**src/rtl/axis_pkt_rr_arbiter_if.sv**
```systemverilog
// AXI-Stream bundle carrying LANES independent streams packed side by side.
// Lane i data occupies tdata[i*DATA_WIDTH +: DATA_WIDTH]; keep is packed the same way.
interface axis_pkt_rr_arbiter_if #(
  parameter int unsigned LANES      = 1,
  parameter int unsigned DATA_WIDTH = 32
);
  localparam int unsigned KEEP_WIDTH = DATA_WIDTH / 8;

  logic [LANES-1:0]            tvalid;
  logic [LANES-1:0]            tready;
  logic [LANES*DATA_WIDTH-1:0] tdata;
  logic [LANES*KEEP_WIDTH-1:0] tkeep;
  logic [LANES-1:0]            tlast;

  modport master (output tvalid, tdata, tkeep, tlast, input tready);
  modport slave  (input tvalid, tdata, tkeep, tlast, output tready);
endinterface

```
**src/rtl/axis_pkt_rr_arbiter.sv**
```systemverilog
// Packet-atomic round-robin arbiter: NUM_PORTS AXIS sources share one sink.
// A grant is held until the granted source completes a tlast handshake.
module axis_pkt_rr_arbiter #(
  parameter  int unsigned NUM_PORTS  = 4,
  parameter  int unsigned DATA_WIDTH = 32,
  localparam int unsigned GW         = $clog2(NUM_PORTS)
) (
  input  logic                  clk,
  input  logic                  rstn,
  input  logic [NUM_PORTS-1:0]  port_en,
  axis_pkt_rr_arbiter_if.slave  s_axis,
  axis_pkt_rr_arbiter_if.master m_axis,
  output logic                  busy,
  output logic [GW-1:0]         grant_idx,
  output logic [15:0]           pkt_cnt
);

  localparam int unsigned KW = DATA_WIDTH / 8;

  typedef enum logic {
    IDLE = 1'b0,
    BUSY = 1'b1
  } state_t;

  state_t               state;
  logic [GW-1:0]        last_grant;
  logic [NUM_PORTS-1:0] req;
  logic                 req_any;
  logic [GW-1:0]        next_grant;
  logic [GW-1:0]        scan_idx;
  logic                 last_hs;
  logic [15:0]          pkt_cnt_nxt;

  // Round-robin pick: first request scanning upward from last_grant+1, modulo NUM_PORTS
  always_comb begin
    req        = s_axis.tvalid & port_en;
    req_any    = 1'b0;
    next_grant = last_grant;
    scan_idx   = '0;
    for (int unsigned i = 1; i <= NUM_PORTS; i++) begin
      scan_idx = GW'((32'(last_grant) + i) % NUM_PORTS);
      if (!req_any && req[scan_idx]) begin
        req_any    = 1'b1;
        next_grant = scan_idx;
      end
    end
  end

  // Combinational mux of the granted slice; handshakes only pass while a grant is held
  always_comb begin
    m_axis.tvalid = '0;
    s_axis.tready = '0;
    m_axis.tdata  = s_axis.tdata[32'(grant_idx) * DATA_WIDTH +: DATA_WIDTH];
    m_axis.tkeep  = s_axis.tkeep[32'(grant_idx) * KW +: KW];
    m_axis.tlast  = s_axis.tlast[grant_idx];
    if (state == BUSY) begin
      m_axis.tvalid[0]         = s_axis.tvalid[grant_idx];
      s_axis.tready[grant_idx] = m_axis.tready[0];
    end
  end

  assign last_hs     = m_axis.tvalid[0] & m_axis.tready[0] & m_axis.tlast[0];
  assign pkt_cnt_nxt = pkt_cnt + 16'(last_hs);

  // last_grant resets to the top port so port 0 wins the first arbitration
  always_ff @(posedge clk or negedge rstn) begin
    if (!rstn) begin
      state      <= IDLE;
      busy       <= 1'b0;
      grant_idx  <= '0;
      last_grant <= GW'(NUM_PORTS - 1);
      pkt_cnt    <= '0;
    end else begin
      pkt_cnt <= pkt_cnt_nxt;
      case (state)
        IDLE: begin
          if (req_any) begin
            state      <= BUSY;
            busy       <= 1'b1;
            grant_idx  <= next_grant;
            last_grant <= next_grant;
          end
        end
        BUSY: begin
          if (last_hs) begin
            state <= IDLE;
            busy  <= 1'b0;
          end
        end
        default: begin
          state <= IDLE;
          busy  <= 1'b0;
        end
      endcase
    end
  end

endmodule

```
**src/flat_wrapper.sv**
```systemverilog
// flat-port wrapper written by rule: the top's interface ports become plain ports
module axis_pkt_rr_arbiter_flat 
#(
  parameter  int unsigned NUM_PORTS  = 4,
  parameter  int unsigned DATA_WIDTH = 32,
  localparam int unsigned GW         = $clog2(NUM_PORTS)
)
  (clk, rstn, port_en, busy, grant_idx, pkt_cnt, s_axis_tvalid, s_axis_tdata, s_axis_tkeep, s_axis_tlast, s_axis_tready, m_axis_tvalid, m_axis_tdata, m_axis_tkeep, m_axis_tlast, m_axis_tready);
  axis_pkt_rr_arbiter_if #(.LANES((4)), .DATA_WIDTH(DATA_WIDTH)) s_axis_i ();
  axis_pkt_rr_arbiter_if #(.LANES(1), .DATA_WIDTH(DATA_WIDTH)) m_axis_i ();
  input  logic clk;
  input  logic rstn;
  input  logic [NUM_PORTS-1:0] port_en;
  output logic busy;
  output logic [GW-1:0] grant_idx;
  output logic [15:0] pkt_cnt;
  input wire logic [$bits(s_axis_i.tvalid)-1:0] s_axis_tvalid;
  input wire logic [$bits(s_axis_i.tdata)-1:0] s_axis_tdata;
  input wire logic [$bits(s_axis_i.tkeep)-1:0] s_axis_tkeep;
  input wire logic [$bits(s_axis_i.tlast)-1:0] s_axis_tlast;
  output wire logic [$bits(s_axis_i.tready)-1:0] s_axis_tready;
  output wire logic [$bits(m_axis_i.tvalid)-1:0] m_axis_tvalid;
  output wire logic [$bits(m_axis_i.tdata)-1:0] m_axis_tdata;
  output wire logic [$bits(m_axis_i.tkeep)-1:0] m_axis_tkeep;
  output wire logic [$bits(m_axis_i.tlast)-1:0] m_axis_tlast;
  input wire logic [$bits(m_axis_i.tready)-1:0] m_axis_tready;
  assign s_axis_i.tvalid = s_axis_tvalid;
  assign s_axis_i.tdata = s_axis_tdata;
  assign s_axis_i.tkeep = s_axis_tkeep;
  assign s_axis_i.tlast = s_axis_tlast;
  assign s_axis_tready = s_axis_i.tready;
  assign m_axis_tvalid = m_axis_i.tvalid;
  assign m_axis_tdata = m_axis_i.tdata;
  assign m_axis_tkeep = m_axis_i.tkeep;
  assign m_axis_tlast = m_axis_i.tlast;
  assign m_axis_i.tready = m_axis_tready;
  axis_pkt_rr_arbiter #(.NUM_PORTS(NUM_PORTS), .DATA_WIDTH(DATA_WIDTH)) u_core (.clk(clk), .rstn(rstn), .port_en(port_en), .s_axis(s_axis_i), .m_axis(m_axis_i), .busy(busy), .grant_idx(grant_idx), .pkt_cnt(pkt_cnt));
endmodule
```
**config.mk**
```make
export PLATFORM = asap7
export DESIGN_NAME = axis_pkt_rr_arbiter_flat
export DESIGN_NICKNAME = d
export VERILOG_FILES = /design/src/rtl/axis_pkt_rr_arbiter_if.sv /design/src/rtl/axis_pkt_rr_arbiter.sv /design/src/flat_wrapper.sv
export SDC_FILE = /design/constraint.sdc
export NUM_CORES = 1
export LEC_CHECK = 0
export BUFFER_PORTS_ARGS = -buffer_cell BUFx2_ASAP7_75t_R
export CAP_MARGIN = 20
export CORE_MARGIN = 2
export CORE_UTILIZATION = 29
export CORNER = TC
export CTS_BUF_LIST = BUFx8_ASAP7_75t_R
export CTS_CLUSTER_DIAMETER = 15
export DETAILED_ROUTE_END_ITERATION = 10
export GPL_ROUTABILITY_DRIVEN = 0
export SLEW_MARGIN = 10
export SYNTH_ARGS = -nofsm -noshare
export SYNTH_HDL_FRONTEND = slang
export SYNTH_SLANG_ARGS = --single-unit
```
**constraint.sdc**
```tcl
# times in ps, capacitances in fF
create_clock -name clk -period 910 [get_ports clk]
set_clock_uncertainty 10 [all_clocks]
set_input_delay 45.5 -clock clk [delete_from_list [all_inputs] [get_ports clk]]
set_output_delay 45.5 -clock clk [all_outputs]
set_load 2 [all_outputs]
```
==> impl_metrics.toml, run 1 <==
[grt]
grt-ovfl-total = 0
grt_pass1_wl_mm = 2.26
grt_usage = 0.0707
grt_pass1_vias = 4047
grt_start_max_net_pins = 80

[flow_run]
cap_violations = 0

[clock_network]
cts_setup_buffers = 0
clk_path_buf_depth = 2
htreeDepth = 1
clkLatencyLatePin_ps = 46
clockRootBuffer = "BUFx8"
cts_resized = 0
clk_pin_slew_ps = 17
cts_tree = "done"
holdBufCountCts = 0
cts_made_buffers = 3
cts_sinks = 22

[logic_synthesis]
synth_compound_area_frac = 0.306
synth_cell_types = 24
synth_ff_type = "DFFASRHQNx1"
synth-adder-area-share = 0
async_reset_ff_frac = 1.00
synth_comb_area_leader = "simple AND/OR/NAND/NOR gates"
ys_seq_elements = 22
syn_avg_cell_area_um2 = 0.107
netlist_area_um2 = 40.6
synth_xor_area_frac = 0.0647
synth-simple-area-share = 0.345
synth-warning-count = 1
yosysSeqAreaShare = 0.206
syn_inst = 380

[setup_path]
cp_max_fo = 42
arrival_ps = 350
rrSetupSlack_ps = 510
worstSetupPathType = "register to output port"
worstPathRequired_ps = 855
end_kind = "output port"
start_kind = "register"

[worst_hold_path]
hp-class = "primary input to asynchronous set/reset pin"

[pwr]
p_comb_frac = 0.827
p_sw_frac = 0.415
p_switching_mw = 0.147
power.leakage_nw = 48.4
power.share.sequential = 0.113
powerDensity_nw_per_um2 = 6020
clockPowerShare = 0.060
ir_worst_vdd_mv = 1.34
intPower_mw = 0.207

[die]
core-area_um2 = 137
fp.dieW_um = 15.8
initial_core_util = 0.297
rows = 43
dieArea_um2 = 251
pin_count = 220
die_y_um = 15.8

[sta]
max_freq_ghz = 2.46
finalHoldViolCount = 0
max_slew_margin = 0.481
fin_crit_ps = 406
post-route-period-util = 0.446
worstMarginPinSlew_ps = 166
rsz0062_at_grt = "false"
hold_ws_ps = 1.85
drv_slew = 0
tns_ps = 0
setup_viol = 0

[routing]
via_per_inst = 6.15
drcViolationCount = 0
dr.pass1.iters = 3
num_vias = 4217
antenna_left = 0
wl_mm = 1.53
drtIter0Drc = 110
wire_per_inst_um = 2.23

[place]
hpwl_mm = 1.29
io_buffers = 219

[layout]
final_cell_mix = "BUFx2 (219), AND2x2 (84), AO21x1 (80), OR2x2 (42), OA21x2 (38)"
n_antenna_cell = 0
fill_cells = 751
syn_to_final_growth_pct = 44.9
multi_input_area_um2 = 29.0
fin_nets = 760
mostFrequentLayoutCell = "BUFx2"
register_area_um2 = 8.34
drive_gt1_frac = 0.680

[outcome]
status = "complete, no violations"
per-layer routing:
layer / wire (um) / track usage / share of wire / up-vias
M7: 0 / 0 / 0 / -
M2: 529 / 0.151 / 0.35 / 2093
M5: 163 / 0.0410 / 0.11 / 2
M4: 266 / 0.0406 / 0.17 / 108
M1: - / - / - / 1669
M6: 0 / 0 / 0 / 0
M3: 570 / 0.119 / 0.37 / 345
logic make-up (layout without fill, tap and decap cells):
| logic type | after synthesis | after routing |
|---|---|---|
| AND/OR/NAND/NOR | 158 | 158 |
| AO/OA/AOI/OAI | 131 | 131 |
| buffers and inverters | 52 | 251 |
| flip-flops | 22 | 22 |
| XOR/XNOR | 16 | 16 |
| other | 1 | 22 |
synth_stat cells, types with 2 or more instances:
cell	count	area share
OA211x2	3	0.0086
AOI21x1	3	0.0086
NOR2x1	2	0.0043
INVx2	2	0.0029
AND4x1	2	0.0050
OAI21x1	5	0.014
BUFx2	26	0.047
XNOR2x2	12	0.047
OR4x1	6	0.015
OR3x1	11	0.024
OR5x1	2	0.0057
AND2x2	84	0.18
XNOR2x1	4	0.017
NAND2x1	5	0.011
AO21x1	80	0.17
OR2x2	42	0.091
OA21x2	38	0.096
DFFASRHQNx1	22	0.21
AND3x1	4	0.0086
INVx1	23	0.025
final timing paths:
| check | startpoint | endpoint | cells after the start |
|---|---|---|---|
| min in group clk | u_core.pkt_cnt[15]$_DFF_PN0_ | u_core.pkt_cnt[15]$_DFF_PN0_ | 2 |
| worst max-delay path | u_core.grant_idx[0]$_DFFE_PN0P_ | m_axis_tdata[27] | 6 |
| max in group asynchronous | rstn | u_core.last_grant[1]$_DFFE_PN1P_ | 1 |
| worst max register to register | u_core.grant_idx[0]$_DFFE_PN0P_ | u_core.pkt_cnt[10]$_DFF_PN0_ | 7 |
| worst min-delay path | rstn | u_core.pkt_cnt[7]$_DFF_PN0_ | 1 |
| worst min register to register | u_core.pkt_cnt[15]$_DFF_PN0_ | u_core.pkt_cnt[15]$_DFF_PN0_ | 2 |
flip-flops by register name, summed over array words and instances, names as in the netlist:
signal / cells
u_core.busy: 1
u_core.grant_idx: 2
u_core.pkt_cnt: 16
u_core.state: 1
u_core.last_grant: 2
through the flow:
stage               utilization  power (mW)  cells  cell area, um^2  setup slack (ps)
floorplan                     -       0.270    401             41.5               600
global placement          0.426       0.335    682             58.2               506
detailed placement        0.426       0.336    682             58.2               502
CTS                       0.430       0.358    686             58.8               504
global route              0.430       0.372    686             58.8               487
finish                    0.430       0.354    686             58.8               504
power groups by stage:
stage               clock (mW)  sequential (mW)  combinational (mW)
floorplan                    0           0.0381               0.232
global placement             0           0.0405               0.294
detailed placement           0           0.0408               0.295
CTS                     0.0215           0.0402               0.296
global route            0.0225           0.0408               0.309
finish                  0.0212           0.0402               0.293
final cells by class:
type,instances,area share
tie cells,22,0.0164
multi-input cells,305,0.494
flip-flops and latches,22,0.142
clock buffers,3,0.00893
repair buffers,222,0.276
inverters,25,0.0191
clock inverters,1,0.00124
well taps,86,0.0427
critical path: stages, from the launching register on:
cell and delay, ps:
DFFASRHQNx1 64, INVx2 61, BUFx3 69, AO21x1 29
OR2x2 19, OA21x2 21, BUFx2 22
No activity file was read; power rests on OpenSTA's default activity.
==> run 2, diff against run 1 <==
- ABC_AREA: not set -> 1
- clock period: 910 -> 410 ps (I/O delays scaled with it)
==> impl_metrics.toml, run 2 <==
[die]
core-area_um2 = 124
dieArea_um2 = 233
rows = 41
initial_core_util = 0.297
die_y_um = 15.3
pin_count = 220
fp.dieW_um = 15.3

[setup_path]
cpMaxStageDelayCell = "DFFASRHQNx1"
crit_buf_inv = 2
cp_max_fo = 37
cp_top_family = "flip-flops"
worstReg2RegStart = "u_core.grant_idx[0]$_DFFE_PN0P_"
start_kind = "register"
arrival_ps = 355
critical_path.max_stage_delay_ps = 102
worstPathRequired_ps = 380
crit_chain = "BUFx3 > AND2x2 > AO22x1 > AO221x1 > BUFx2"
rrSetupSlack_ps = 80
r2r_cells = 6
end_kind = "output port"
timing.rr.end = "u_core.pkt_cnt[4]$_DFF_PN0_"
cp.depth = 5
worstSetupPathType = "register to output port"

[logic_synthesis]
syn_inst = 290
synth_top_cell_by_area = "DFFASRHQNx1"
yosysSeqAreaShare = 0.227
synth_area_leaders = "DFFASRHQNx1 (23%), AO221x1 (14%), AO22x1 (13%), OAI21x1 (7.9%), NAND2x1 (6.9%)"
synth_top_area_share = 0.227
synth-warning-count = 1
ys_seq_elements = 22
synth_top_cells_by_count = "AO22x1 (37), INVx1 (37), AO221x1 (36)"
synth_cell_types = 26
async_reset_ff_frac = 1.00
synth_ff_type = "DFFASRHQNx1"
netlist_area_um2 = 36.8
syn_avg_cell_area_um2 = 0.127

[sta]
max_freq_ghz = 2.60
drv_slew = 0
tns_ps = 0
fin_crit_ps = 385
max_slew_margin = 0.624
finalHoldViolCount = 0
post-route-period-util = 0.939
rsz0062_at_grt = "false"
setup_viol = 0
hold_ws_ps = 2.85
worstMarginPinSlew_ps = 120

[outcome]
status = "complete, no violations"

[layout]
largest_reg_flops = 16
final_cell_mix = "BUFx2 (223), INVx1 (37), AO22x1 (37), AO221x1 (36), NAND2x1 (29)"
drive_gt1_frac = 0.512
fin_nets = 686
n_antenna_cell = 0
mostFrequentLayoutCell = "BUFx2"
post-route-util = 0.452
reg_top3 = "u_core.pkt_cnt: 16 flops, u_core.grant_idx: 2 flops, u_core.last_grant: 2 flops"
fill_cells = 614
top_register = "u_core.pkt_cnt"
syn_to_final_growth_pct = 52.0

[grt]
grt_start_max_net_pins = 38
grt_usage = 0.0749
grt_pass1_wl_mm = 2.19
grt_pass1_vias = 3672
grt-ovfl-total = 0

[routing]
wl_m2_um = 495
via_per_inst = 6.54
antenna_left = 0
drtIter0Drc = 152
dr_wl_m3_um = 588
num_vias = 3967
wire_per_inst_um = 2.56
dr.pass1.iters = 4
drcViolationCount = 0
m4_length_um = 331
wl_mm = 1.56

[pwr]
ir_worst_vdd_mv = 6.84
power.leakage_nw = 39.4
powerDensity_nw_per_um2 = 12200

[worst_hold_path]
hp-class = "primary input to asynchronous set/reset pin"

[flow_run]
cap_violations = 0

[place]
hpwl_mm = 1.36
io_buffers = 219

[clock_network]
htreeDepth = 1
cts_made_buffers = 3
clkLatencyLatePin_ps = 45
clockRootBuffer = "BUFx8"
clk_path_buf_depth = 2
cts_tree = "done"
clk_pin_slew_ps = 15
cts_sinks = 22
[run 2: stage by stage]
stage | cell area (um^2) | power [mW] | instances | setup slack (ps)
final | 55.9 | 0.684 | 607 | 25.0
after global routing | 55.9 | 0.717 | 607 | 15.7
after detailed placement | 55.1 | 0.645 | 600 | 78.2
after floorplan | 37.7 | 0.493 | 311 | 126
after CTS | 55.9 | 0.690 | 607 | 28.3
after global placement | 55.1 | 0.644 | 600 | 81.2
[run 2: how the worst max path moves through the flow]
stage,from,end
after global placement,u_core.grant_idx[0]$_DFFE_PN0P_,m_axis_tdata[6]
after CTS,u_core.grant_idx[0]$_DFFE_PN0P_,m_axis_tdata[10]
after global routing,u_core.grant_idx[0]$_DFFE_PN0P_,m_axis_tdata[10]
after floorplan,u_core.grant_idx[0]$_DFFE_PN0P_,u_core.pkt_cnt[4]$_DFF_PN0_
after detailed placement,u_core.grant_idx[0]$_DFFE_PN0P_,m_axis_tdata[10]
final,u_core.grant_idx[0]$_DFFE_PN0P_,m_axis_tdata[10]
[run 2: where the power goes]
group | switching [mW] | internal, mW | leakage (nW)
sequential | 0.0304 | 0.0716 | 3.49
clock | 0.0193 | 0.0250 | 0.716
combinational | 0.291 | 0.246 | 35.2
[run 2: worst register-to-register path: stages, from the launching register on]
cell and delay (ps):
DFFASRHQNx1 102, AND2x2 45, OAI21x1 14, NAND2x1 24, NAND3x2 42, NOR3x1 36
XOR2x2 41
[run 2: area by class of cell]
cell class	instances	area, um^2	share of cell area
Clock buffer	3	0.525	0.00938
Tie cell	22	0.962	0.0172
Multi-Input combinational cell	206	24.9	0.446
Inverter	45	2.17	0.0388
Sequential cell	22	8.34	0.149
Tap cell	82	2.39	0.0427
Timing Repair Buffer	227	16.6	0.297
[run 2: kinds of logic after synthesis]
group           share of synthesized area
compound gates                      0.383
flops                               0.227
buf+inv                            0.0943
simple gates                        0.264
xor+xnor                           0.0305
other cells                       0.00119
[run 2: what timing repair did]
item                       4_1_cts  5_1_grt
setup endpoints to repair        0        0
hold buffers                     4        0
hold endpoints to repair        22        0
setup buffers                    0        0
resized for setup                0        0
[run 2: layer usage]
layer,vias to the layer above,track usage,part of all wire
M1,1495,-,-
M5,0,0.0403,0.091
M6,0,0,0
M3,360,0.125,0.38
M4,82,0.0552,0.21
M7,-,0,0
M2,2030,0.153,0.32
